<file path="config.mk">
export PLATFORM = ihp-sg13g2
export DESIGN_NAME = alu_vector_gen
export DESIGN_NICKNAME = d
export VERILOG_FILES = /design/src/rtl/alu_vector_gen.sv
export SDC_FILE = /design/constraint.sdc
export NUM_CORES = 1
export LEC_CHECK = 0
export BUFFER_PORTS_ARGS = -buffer_cell sg13g2_buf_2
export CORE_AREA = 24 24 125 128
export CTS_CLUSTER_SIZE = 8
export DETAILED_ROUTE_END_ITERATION = 6
export DIE_AREA = 0 0 149 152
export PLACE_DENSITY = 0.83
export SKIP_CTS_REPAIR_TIMING = 1
export SYNTH_ARGS = -nofsm -noshare
export SYNTH_HDL_FRONTEND = slang
export SYNTH_SLANG_ARGS = --single-unit
</file>
<file path="constraint.sdc">
create_clock -name clk -period 1.6 [get_ports clk]
set_input_delay 0.24 -clock clk [delete_from_list [all_inputs] [get_ports clk]]
set_output_delay 0.24 -clock clk [all_outputs]
set_load 0.005 [all_outputs]
</file>
<file path="src/rtl/alu_vector_gen.sv">
// alu_vector_gen
//   Sweeps every {select, mode, carry-in, A, B} combination into an attached
//   74181-style ALU, waits SETTLE cycles, samples the result and streams each
//   record as a 19-bit vector over a valid/ready handshake.
//
// Ports
//   clk, reset      rising-edge clock; synchronous active-low reset
//   start           begin a sweep (honoured only in IDLE or DONE)
//   alu_s/m/ci/a/b  ALU inputs, driven straight from the index register
//   alu_y           ALU result (combinational from the alu_* outputs)
//   vec_valid/ready/data  vector stream {1'b0, s, m, ci, a, b, y}
//   vec_count       vectors transferred in the current sweep
//   busy, done      sweep in progress / sweep finished
module alu_vector_gen #(
  parameter int SETTLE     = 1,     // 1..15
  parameter int LAST_INDEX = 16383  // final sweep index
) (
  input  logic        clk,
  input  logic        reset,
  input  logic        start,
  output logic [3:0]  alu_s,
  output logic        alu_m,
  output logic        alu_ci,
  output logic [3:0]  alu_a,
  output logic [3:0]  alu_b,
  input  logic [3:0]  alu_y,
  output logic        vec_valid,
  input  logic        vec_ready,
  output logic [18:0] vec_data,
  output logic [14:0] vec_count,
  output logic        busy,
  output logic        done
);

  localparam logic [13:0] LAST   = 14'(LAST_INDEX);
  localparam logic [3:0]  SET_M1 = 4'(SETTLE - 1);

  typedef enum logic [1:0] {IDLE, DRIVE, EMIT, FIN} state_t;

  state_t      state, state_nx;
  logic [13:0] idx;
  logic [3:0]  settle_cnt;
  logic        settled;
  logic        xfer;
  logic        at_last;

  assign settled = (state == DRIVE) && (settle_cnt == SET_M1);
  assign xfer    = (state == EMIT) && vec_ready;
  assign at_last = (idx == LAST);

  // idx is itself the register feeding the ALU, so the ALU sees a new index
  // on the same edge that enters DRIVE.
  assign {alu_s, alu_m, alu_ci, alu_a, alu_b} = idx;

  // State register
  always_ff @(posedge clk) begin
    if (!reset) state <= IDLE;
    else        state <= state_nx;
  end

  // Next-state logic
  always_comb begin
    state_nx = state;
    case (state)
      IDLE:    if (start)   state_nx = DRIVE;
      DRIVE:   if (settled) state_nx = EMIT;
      EMIT:    if (vec_ready) state_nx = at_last ? FIN : DRIVE;
      FIN:     if (start)   state_nx = DRIVE;
      default: state_nx = IDLE;
    endcase
  end

  // Output logic
  always_comb begin
    vec_valid = (state == EMIT);
    busy      = (state == DRIVE) || (state == EMIT);
    done      = (state == FIN);
  end

  // Datapath: index, settle counter, captured vector, transfer count.
  // A reset mid-handshake simply drops the pending vector.
  always_ff @(posedge clk) begin
    if (!reset) begin
      idx        <= '0;
      settle_cnt <= '0;
      vec_data   <= '0;
      vec_count  <= '0;
    end else begin
      case (state)
        IDLE, FIN: begin
          if (start) begin
            idx        <= '0;
            settle_cnt <= '0;
            vec_count  <= '0;
          end
        end
        DRIVE: begin
          settle_cnt <= settle_cnt + 4'd1;
          if (settled) vec_data <= {1'b0, idx, alu_y};
        end
        EMIT: begin
          if (xfer) begin
            vec_count <= vec_count + 15'd1;
            // No wrap: the final index stays put and the FSM parks in FIN.
            if (!at_last) begin
              idx        <= idx + 14'd1;
              settle_cnt <= '0;
            end
          end
        end
        default: ;
      endcase
    end
  end

endmodule

</file>
**Word-level counts from Yosys, hierarchy flattened**

Cells that the tools add are included.

- Bits in registers: 53
- Bits of input ports: 8
- Output and inout bits: 51
- Logic and storage cells: 45

- $add $sub $neg: 3
- Equality and inequality tests: 9
- Muxes and demuxes: 16
- Reductions and logical operators: 12

Operator list:

| kind | number |
|---|---|
| $mux 14 | 3 |
| $mux 15 | 2 |
| $pmux 15 s2 | 1 |
| $pmux 14 s2 | 1 |
| $add 15x1->15 const B | 1 |
| $add 14x1->14 const B | 1 |
| $eq 14x14->1 const B | 1 |
| $mux 4 | 3 |
| $pmux 4 s3 | 1 |
| $reduce_and 3->1 | 3 |
| $mux 2 | 4 |
| $ne 2x1->1 const B | 3 |
| $pmux 2 s3 | 1 |
| $add 4x1->4 const B | 1 |
| $eq 2x2->1 const B | 2 |
| $logic_not 4->1 | 1 |
| $ne 2x2->1 const B | 2 |
| $reduce_and 4->1 | 1 |
| $eq 2x1->1 const B | 1 |
| $logic_and 1x1->1 | 2 |
| $logic_not 2->1 | 1 |
| $reduce_and 2->1 | 1 |
| $reduce_bool 2->1 | 1 |
| $reduce_or 2->1 | 1 |
| $logic_or 1x1->1 | 1 |

**Depth between registers and ports, before layout**

Gate-level depths: netlist (run 1).

- Depth after elaboration: 4
- Mapped depth: 7

**Least setup slack after synthesis (run 1)**

Ideal clock, no wire load.

- Path kind: register to register
- From: register idx[0]
- To: register idx[8]
- Arrival time: 1.146 ns
- Data required time: 1.472 ns
- Setup slack: 0.326 ns
- Stages on the path, launching flop included: 7
- Period minus slack after synthesis: 1.274 ns
- Cells stage by stage: dfrbpq_1 and4_1 buf_8 nand4_1 o21ai_1 o21ai_1 o21ai_1

- Cells in the longest elaborated chain, start to end: 4
- Elaborated cells on any way between the ends: 7
- Classes of those cells: add/sub: 1; eq/ne: 2; mux: 3; reduce/logical: 1

RTL lines:

| what | line | text |
|---|---|---|
| from (decl) | 41 | `logic [13:0] idx;` |
| from (signal assigned) | 106 | `idx <= idx + 14'd1;` |
| $add 14x1->14 | 106 |  |
| $mux 14 | 105 | `if (!at_last) begin` |
| $mux 14 | 102 | `if (xfer) begin` |
| $pmux 14 s2 | 89 | `case (state)` |

Several ways; a longest one is shown, not always the timed one. The select of a mux whose other input is x is not followed.
A chain may end at the register's enable or synchronous reset.

**Worst setup path in the final report (run 1)**

- From: register vec_count[2]
- To: register vec_count[14]

- Cells in the longest elaborated chain, start to end: 3

RTL lines:

| what | line | text |
|---|---|---|
| from (decl) | 30 | `output logic [14:0] vec_count,` |
| from (signal assigned) | 103 | `vec_count <= vec_count + 15'd1;` |
| $add 15x1->15 | 103 |  |
| $mux 15 | 102 |  |
| $pmux 15 s2 | 89 |  |

Every way passes these cells. The select of a mux whose other input is x is not followed.

==> results_dict.tcl, run 1 <==
set metrics [dict create \
    clk-insertion-delay-late_ns 0.23 \
    core.rowCount 26 \
    io_buffer_count 57 \
    fin_crit_sh_pct 91.3 \
    place_area_um2 5900 \
    postSynthRegisterBits 53 \
    drt_iter0_drc 113 \
    ir_drop_uv 3220 \
    timing.slew.headroom_pct 89.4 \
    drc_errors 0 \
    floorplan.die_area_um2 22600 \
    clock_path_buffers 2 \
    floorplan.initialDensity_pct 50.1 \
    synth_seq_area_share_pct 52.3 \
    gp_congestion 0.523 \
    startpoint_type "register" \
    coreArea_um2 9910 \
    leakagePower_uw 0.267 \
    antenna_found_initial 0 \
    synth_top_cells_by_area "sg13g2_dfrbpq_1, sg13g2_mux2_1, sg13g2_nor2_1" \
    clockRootBuffer "sg13g2_buf_4" \
    layout.cell_area.non_filler_um2 6040 \
    min_delay_path_depth 2 \
    max_fanout_violation_count 0 \
    mappedNetlistArea_um2 4970 \
    run_status "finished, final reports clean" \
    setup_viol 0 \
    post-synth-top-count-cell "sg13g2_dfrbpq_1" \
    track_usage_pct 6.10 \
    cts_made_buffers 9 \
    worstPathArrival_ns 1.58 \
    drive_gt1_share_pct 18.1 \
    htree_levels 3 \
    synthesis.yosys.warnings 1 \
    synth.lib_cells_used.distinct 33 \
    drt_wl_total_um 9670 \
    fraction_of_post_synthesis_cell_area_in_the_top_cell_type_by_area_pct 52.3 \
    cts_tree "built" \
    hold_violations 0 \
    rsz_0062_raised_after_global_routing "no" \
    synth.avg_cell_area_um2 17.4 \
    slew_violations 0 \
    stdcell_count 414 \
    min_period_ns 1.46 \
    vias 2317 \
    critPathKind "register to register" \
    holdCritStartpoint "reset" \
    reg2reg_setup_slack_ns 0.14 \
    cts.clk_slew.worst_paths_ns 0.05 \
    top_level_ports 59 \
    finalCoreUtilization_pct 61.0 \
    finalSetupTns_ns 0 \
    p_per_area_nw_per_um2 437 \
    first_global_vias 2335 \
    sinks_on_clock_net 53 \
    timing_worst_slew_pin_value_ns 0.266 \
    synthFlopType "sg13g2_dfrbpq_1" \
    nets 421 \
    critical_path_peak_fanout 5 \
    maximum_clock_frequency_mhz 685 \
    dieWidth_um 149 \
    hold_end "state[1]" \
    synthToLayoutAreaGrowth_pct 21.7 \
    critical_path.reg2reg.endpoint "vec_count[14]" \
    r2r_cells 5 \
    grt_overflow_total 0 \
    grt_pass1_wl_um 15500 \
    num_antenna_cells 0 \
    worstSetupEndpointType "register" \
    route.detailed.wl_per_inst_um 23.4 \
    die_h_um 152 \
    crit_required_ns 1.72 \
    vias_per_cell 5.60 \
    fin_worst_skew_ns 0.00447 \
    synth_commonest_cells "sg13g2_dfrbpq_1, sg13g2_nor2_1, sg13g2_and2_1" \
    detailed_place_hpwl_um 7730 \
    syn_inst 286 \
    worstHoldPathType "primary input to register" \
    drtPass1Iterations 4 \
    largest_net_degree_at_the_start_of_global_routing 9 \
    tap_cells 0 \
    critical_path.reg2reg.startpoint "vec_count[2]" \
    synth_largest_area_cell "sg13g2_dfrbpq_1" \
    dp.cells 402 \
    drv_cap 0 \
    number_of_filler_cells_placed_in_the_layout 529 \
    detail-route-antenna-nets 0 \
]
-- per-layer routing --
layer	track usage, %	routed length (um)	vias to the layer above
Metal5	0	0	-
Metal4	0	273	0
Metal3	8.59	3960	61
Metal2	16.6	5440	1027
Metal1	-	-	1229
-- where the power goes --
| group | total [uW] | switching (uW) | internal [uW] |
|---|---|---|---|
| registers | 1840 | 16.5 | 1820 |
| clock network | 490 | 277 | 213 |
| logic | 311 | 183 | 128 |
-- logic make-up after synthesis --
logic type	share of synthesized area, %
xor+xnor	3.51
other cells	0.292
simple gates	23.7
buf+inv	3.76
mux	7.71
flops	52.3
compound gates	8.77
-- per-stage QoR --
step                total power (uW)  setup slack, ns  hold slack [ns]
floorplan                       2070            0.326            0.291
finish                          2640            0.140            0.217
global route                    2750           0.0430            0.193
CTS                             2660            0.169            0.201
global placement                2170            0.255            0.295
detailed placement              2180            0.188            0.305
-- cell usage in the layout, fill, tap and decap left out, types with 7 or more instances in the layout --
cell              n
sg13g2_nor3_1     7
sg13g2_mux2_1    20
sg13g2_xnor2_1   10
sg13g2_and4_1     7
sg13g2_inv_1     15
sg13g2_nor2_1    33
sg13g2_and2_1    23
sg13g2_buf_1     17
sg13g2_buf_4      9
sg13g2_nand2_1   18
sg13g2_a21oi_1   20
sg13g2_dfrbpq_1  53
sg13g2_tiehi     53
sg13g2_buf_2     60
sg13g2_o21ai_1   19
-- worst max-delay path, cell delays in order, from the launching register on --
cell and delay (ns):
sg13g2_dfrbpq_1 0.24, sg13g2_and4_1 0.22, sg13g2_nand4_1 0.27, sg13g2_nor4_2 0.24, sg13g2_and4_1 0.21, sg13g2_mux2_1 0.16
-- worst max path at each step --
| stage | cells after the start | to | from |
|---|---|---|---|
| final | 5 | vec_count[14] | vec_count[2] |
| after floorplan | 6 | idx[8] | idx[0] |
| after detailed placement | 5 | vec_count[14] | vec_count[2] |
| after global routing | 5 | vec_count[14] | vec_count[2] |
| after CTS | 5 | vec_count[14] | vec_count[2] |
| after global placement | 5 | vec_count[14] | vec_count[2] |
-- sequential cells by signal, summed over array words and instances, names as in the netlist --
name and flops:
vec_data 18, state 2, idx 14, settle_cnt 4
vec_count 15
-- cell type report --
cell class / count / area (um^2) / area share [%]
Sequential cell: 53 / 2600 / 43.0
Tie cell: 54 / 392 / 6.48
Clock inverter: 3 / 16.3 / 0.270
Timing Repair Buffer: 77 / 668 / 11.0
Clock buffer: 9 / 131 / 2.16
Inverter: 13 / 72.6 / 1.20
Multi-Input combinational cell: 205 / 2170 / 35.9
Power figures use the tool's default switching activity.
==> run 2: changes to the inputs <==
- RECOVER_POWER: default -> 25
==> run 2 against run 1 <==
Clock power barely moved. Sequential share of layout area rose by 0.32 points. Global-route usage did not move. Critical path depth did not move. Design area fell by 0.75%. Die area did not move. Fmax rose by 1.0%. Core utilization fell by 0.46 points. Non-clock buffer count did not move. Combinational power barely moved. Worst setup slack improved by 0.015 ns. Critical endpoint unchanged. Largest cell class unchanged.
==> results_dict.tcl, run 2 (synthesized netlist as in run 1, its figures left out) <==
set metrics [dict create \
    run_status "finished, final reports clean" \
    max_fanout_violation_count 0 \
    ir_drop_uv 3230 \
    detailed_place_hpwl_um 7730 \
    core.rowCount 26 \
    multi_input_combinational_cell_area_um2 2170 \
    cts.clk_slew.worst_paths_ns 0.05 \
    startpoint_type "register" \
    largest_net_degree_at_the_start_of_global_routing 9 \
    drv_cap 0 \
    fin_crit_sh_pct 90.3 \
    floorplan.die_area_um2 22600 \
    cts_made_buffers 9 \
    global_route.usage.metal2_pct 16.6 \
    worstSetupEndpointType "register" \
    use_metal3_pct 8.59 \
    largest_reg_flops 18 \
    rsz_0062_raised_after_global_routing "no" \
    grt_pass1_wl_um 15500 \
    worstPathArrival_ns 1.57 \
    floorplan.initialDensity_pct 50.1 \
    critical_path_peak_fanout 5 \
    drtPass1Iterations 4 \
    htree_levels 3 \
    setup_viol 0 \
    sinks_on_clock_net 53 \
    drc_errors 0 \
    timing.slew.headroom_pct 89.4 \
    largest_registers "vec_data x18, vec_count x15, idx x14" \
    vias_per_cell 5.60 \
    critPathKind "register to register" \
    p_per_area_nw_per_um2 440 \
    clock_path_buffers 2 \
    place_area_um2 5900 \
    maximum_clock_frequency_mhz 692 \
    first_global_vias 2335 \
    registers.top_by_ff_count "vec_data" \
    slew_violations 0 \
    gp_congestion 0.523 \
    io_buffer_count 57 \
    drt_wl_total_um 9660 \
    coreArea_um2 9910 \
    cts_tree "built" \
    synthToLayoutAreaGrowth_pct 20.8 \
    clockRootBuffer "sg13g2_buf_4" \
    grt_overflow_total 0 \
    nets 421 \
    track_usage_pct 6.10 \
    num_antenna_cells 0 \
    route.detailed.wl_per_inst_um 23.3 \
    leakagePower_uw 0.266 \
    layout.cell_area.non_filler_um2 6000 \
    layout.area.seq_um2 2600 \
    drive_gt1_share_pct 12.1 \
    worstHoldPathType "primary input to register" \
    number_of_filler_cells_placed_in_the_layout 542 \
    min_period_ns 1.45 \
    finalSetupTns_ns 0 \
    timing_worst_slew_pin_value_ns 0.266 \
    hold_violations 0 \
    antenna_found_initial 0 \
    routing_usage_on_metal4_pct 0 \
    most-common-layout-cells "sg13g2_dfrbpq_1, sg13g2_tiehi, sg13g2_buf_1" \
    vias 2320 \
    drt_iter0_drc 121 \
    tap_cells 0 \
    detail-route-antenna-nets 0 \
    top_level_ports 59 \
    fin_worst_skew_ns 0.00335 \
    busiest_layer "Metal2" \
    dieWidth_um 149 \
    crit_required_ns 1.72 \
    die_h_um 152 \
    clk-insertion-delay-late_ns 0.23 \
]
run 2: worst paths after layout:
kind / to / start / slack, ns / cells past startpoint
min: state[1] / reset / 0.22 / 2
min reg2reg: vec_data[16] / vec_data[16] / 0.32 / 2
max reg2reg: vec_count[14] / vec_count[2] / 0.15 / 5
max: vec_count[14] / vec_count[2] / 0.15 / 5
run 2: metrics by stage:
stage          utilization (%)  power, uW  hold slack (ns)  worst slack, ns  cells
3_3_place_gp              59.5       2170            0.295            0.255    402
4_1_cts                   61.0       2660            0.201            0.169    414
5_1_grt                   60.5       2750            0.193           0.0430    414
3_5_place_dp              59.5       2180            0.305            0.188    402
6_report                  60.5       2640            0.217            0.155    414
2_1_floorplan                -       2070            0.291            0.326    338
run 2: final cells by class:
class	instances	area share, %
sequential	53	43.3
multi-input combinational	205	36.1
timing repair buffer	77	10.4
tie	54	6.53
clock buffer	9	2.18
inverter	13	1.21
clock inverter	3	0.272
run 2: worst max-delay path: stages (launching register included):
cell	delay (ns)
sg13g2_dfrbpq_1	0.24
sg13g2_and4_1	0.22
sg13g2_nand4_1	0.26
sg13g2_nor4_2	0.24
sg13g2_and4_1	0.21
sg13g2_mux2_1	0.16
run 2: metal layers:
| layer | share of wire, % | up-vias | routed length [um] |
|---|---|---|---|
| Metal5 | 0 | - | 0 |
| Metal4 | 1.9 | 0 | 181 |
| Metal3 | 41 | 56 | 3950 |
| Metal2 | 57 | 1036 | 5520 |
| Metal1 | - | 1228 | - |
run 2: power by group:
part / internal [uW] / switching, uW / total, uW
clock network: 213 / 275 / 488
logic: 126 / 184 / 309
registers: 1820 / 16.3 / 1840
total: 2160 / 474 / 2640
==> run 3: changes to the inputs <==
- MAX_ROUTING_LAYER: default -> Metal4
==> run 3 against run 2 <==
Clock power is 1% higher. Hold slack worse by 0.0016 ns. Combinational power hardly changed. Total power is 0.17% higher. Final cell count stayed put. Global-route usage is 2.3 points higher. Critical path depth stayed put. First-iteration DRC count is 16% higher. Wire length is 0.38% higher. Clock skew hardly changed. Sequential share of layout area stayed put. Worst setup slack worse by 0.026 ns. Largest cell class unchanged.
==> results_dict.tcl, run 3 (synthesized netlist as in run 1, its figures left out) <==
set metrics [dict create \
    ir_drop_uv 3230 \
    min_period_ns 1.47 \
    clk-insertion-delay-late_ns 0.24 \
    clockRootBuffer "sg13g2_buf_4" \
    cts.clk_slew.worst_paths_ns 0.05 \
    timing_worst_slew_pin_value_ns 0.278 \
    dieWidth_um 149 \
    largest_net_degree_at_the_start_of_global_routing 9 \
    drc_errors 0 \
    critical_path_peak_fanout 5 \
    die_h_um 152 \
    setup_viol 0 \
    leakagePower_uw 0.266 \
    startpoint_type "register" \
    htree_levels 3 \
    clock_path_buffers 2 \
    slew_violations 0 \
    crit_required_ns 1.72 \
    antenna_found_initial 0 \
    core.rowCount 26 \
    drt_iter0_drc 140 \
    detail-route-antenna-nets 0 \
    track_usage_pct 8.40 \
    number_of_filler_cells_placed_in_the_layout 543 \
    io_buffer_count 57 \
    largest_reg_flops 18 \
    drtPass1Iterations 4 \
    drt_wl_total_um 9700 \
    p_per_area_nw_per_um2 441 \
    top_level_ports 59 \
    floorplan.initialDensity_pct 50.1 \
    nets 421 \
    dp_slack_ns 0.188 \
    synthToLayoutAreaGrowth_pct 20.8 \
    cts_tree "built" \
    run_status "finished, final reports clean" \
    finalSetupTns_ns 0 \
    floorplan.die_area_um2 22600 \
    registers.top_by_ff_count "vec_data" \
    sinks_on_clock_net 53 \
    worstSetupEndpointType "register" \
    stdcell_count 414 \
    fin_crit_sh_pct 91.9 \
    coreArea_um2 9910 \
    maximum_clock_frequency_mhz 680 \
    drive_gt1_share_pct 12.1 \
    critPathKind "register to register" \
    worstPathArrival_ns 1.60 \
    timing.slew.headroom_pct 88.9 \
    cts_made_buffers 9 \
    grt_overflow_total 0 \
    r2r_cells 5 \
    vias 2316 \
    tap_cells 0 \
    layout.area.seq_um2 2600 \
    gp_congestion 0.631 \
    detailed_place_hpwl_um 7730 \
    num_antenna_cells 0 \
    largest_registers "vec_data x18, vec_count x15, idx x14" \
    drv_cap 0 \
    vias_per_cell 5.59 \
    multi_input_combinational_cell_area_um2 2170 \
    grt_pass1_wl_um 15600 \
    rsz_0062_raised_after_global_routing "no" \
    setup_ws_ns 0.129 \
    most-common-layout-cells "sg13g2_dfrbpq_1, sg13g2_tiehi, sg13g2_buf_1" \
    fin_worst_skew_ns 0.00374 \
    min_delay_path_depth 2 \
    max_fanout_violation_count 0 \
    hold_violations 0 \
    first_global_vias 2367 \
    dp.cells 402 \
    route.detailed.wl_per_inst_um 23.4 \
    worstHoldPathType "primary input to register" \
]
[run 3: worst max-delay path, cell delays in order (launching register included)]
cell	delay (ns)
sg13g2_dfrbpq_1	0.25
sg13g2_and4_1	0.22
sg13g2_nand4_1	0.27
sg13g2_nor4_2	0.25
sg13g2_and4_1	0.22
sg13g2_mux2_1	0.16
[run 3: area by class of cell]
class	instances	area share, %
clock buffer	9	2.18
clock inverter	3	0.272
inverter	13	1.21
multi-input combinational	205	36.1
sequential	53	43.3
tie	54	6.53
timing repair buffer	77	10.4
[run 3: routing by layer]
layer   global-route usage [%]  wire, um
Metal3                    8.58      3970
Metal5                       -         0
Metal2                    16.6      5550
Metal4                  0.0198       176
[run 3: metrics by stage]
step	hold slack, ns	area (um^2)	total power (uW)	util (%)
4_1_cts	0.201	6040	2660	61.0
2_1_floorplan	0.291	5340	2070	-
5_1_grt	0.193	6000	2750	60.5
3_3_place_gp	0.295	5900	2170	59.5
6_report	0.215	6000	2640	60.5
3_5_place_dp	0.305	5900	2180	59.5
[run 3: worst paths after layout]
| check | start | endpoint | slack [ns] |
|---|---|---|---|
| setup reg to reg | vec_count[2] | vec_count[14] | 0.13 |
| setup / recovery | vec_count[2] | vec_count[14] | 0.13 |
| hold reg to reg | vec_data[8] | vec_data[8] | 0.31 |
| hold / removal | reset | state[1] | 0.21 |
[run 3: report_power, final]
group,internal [uW],switching [uW],total [uW]
Combinational,126,183,309
Clock,213,279,493
Sequential,1820,16.6,1840
Total,2160,479,2640
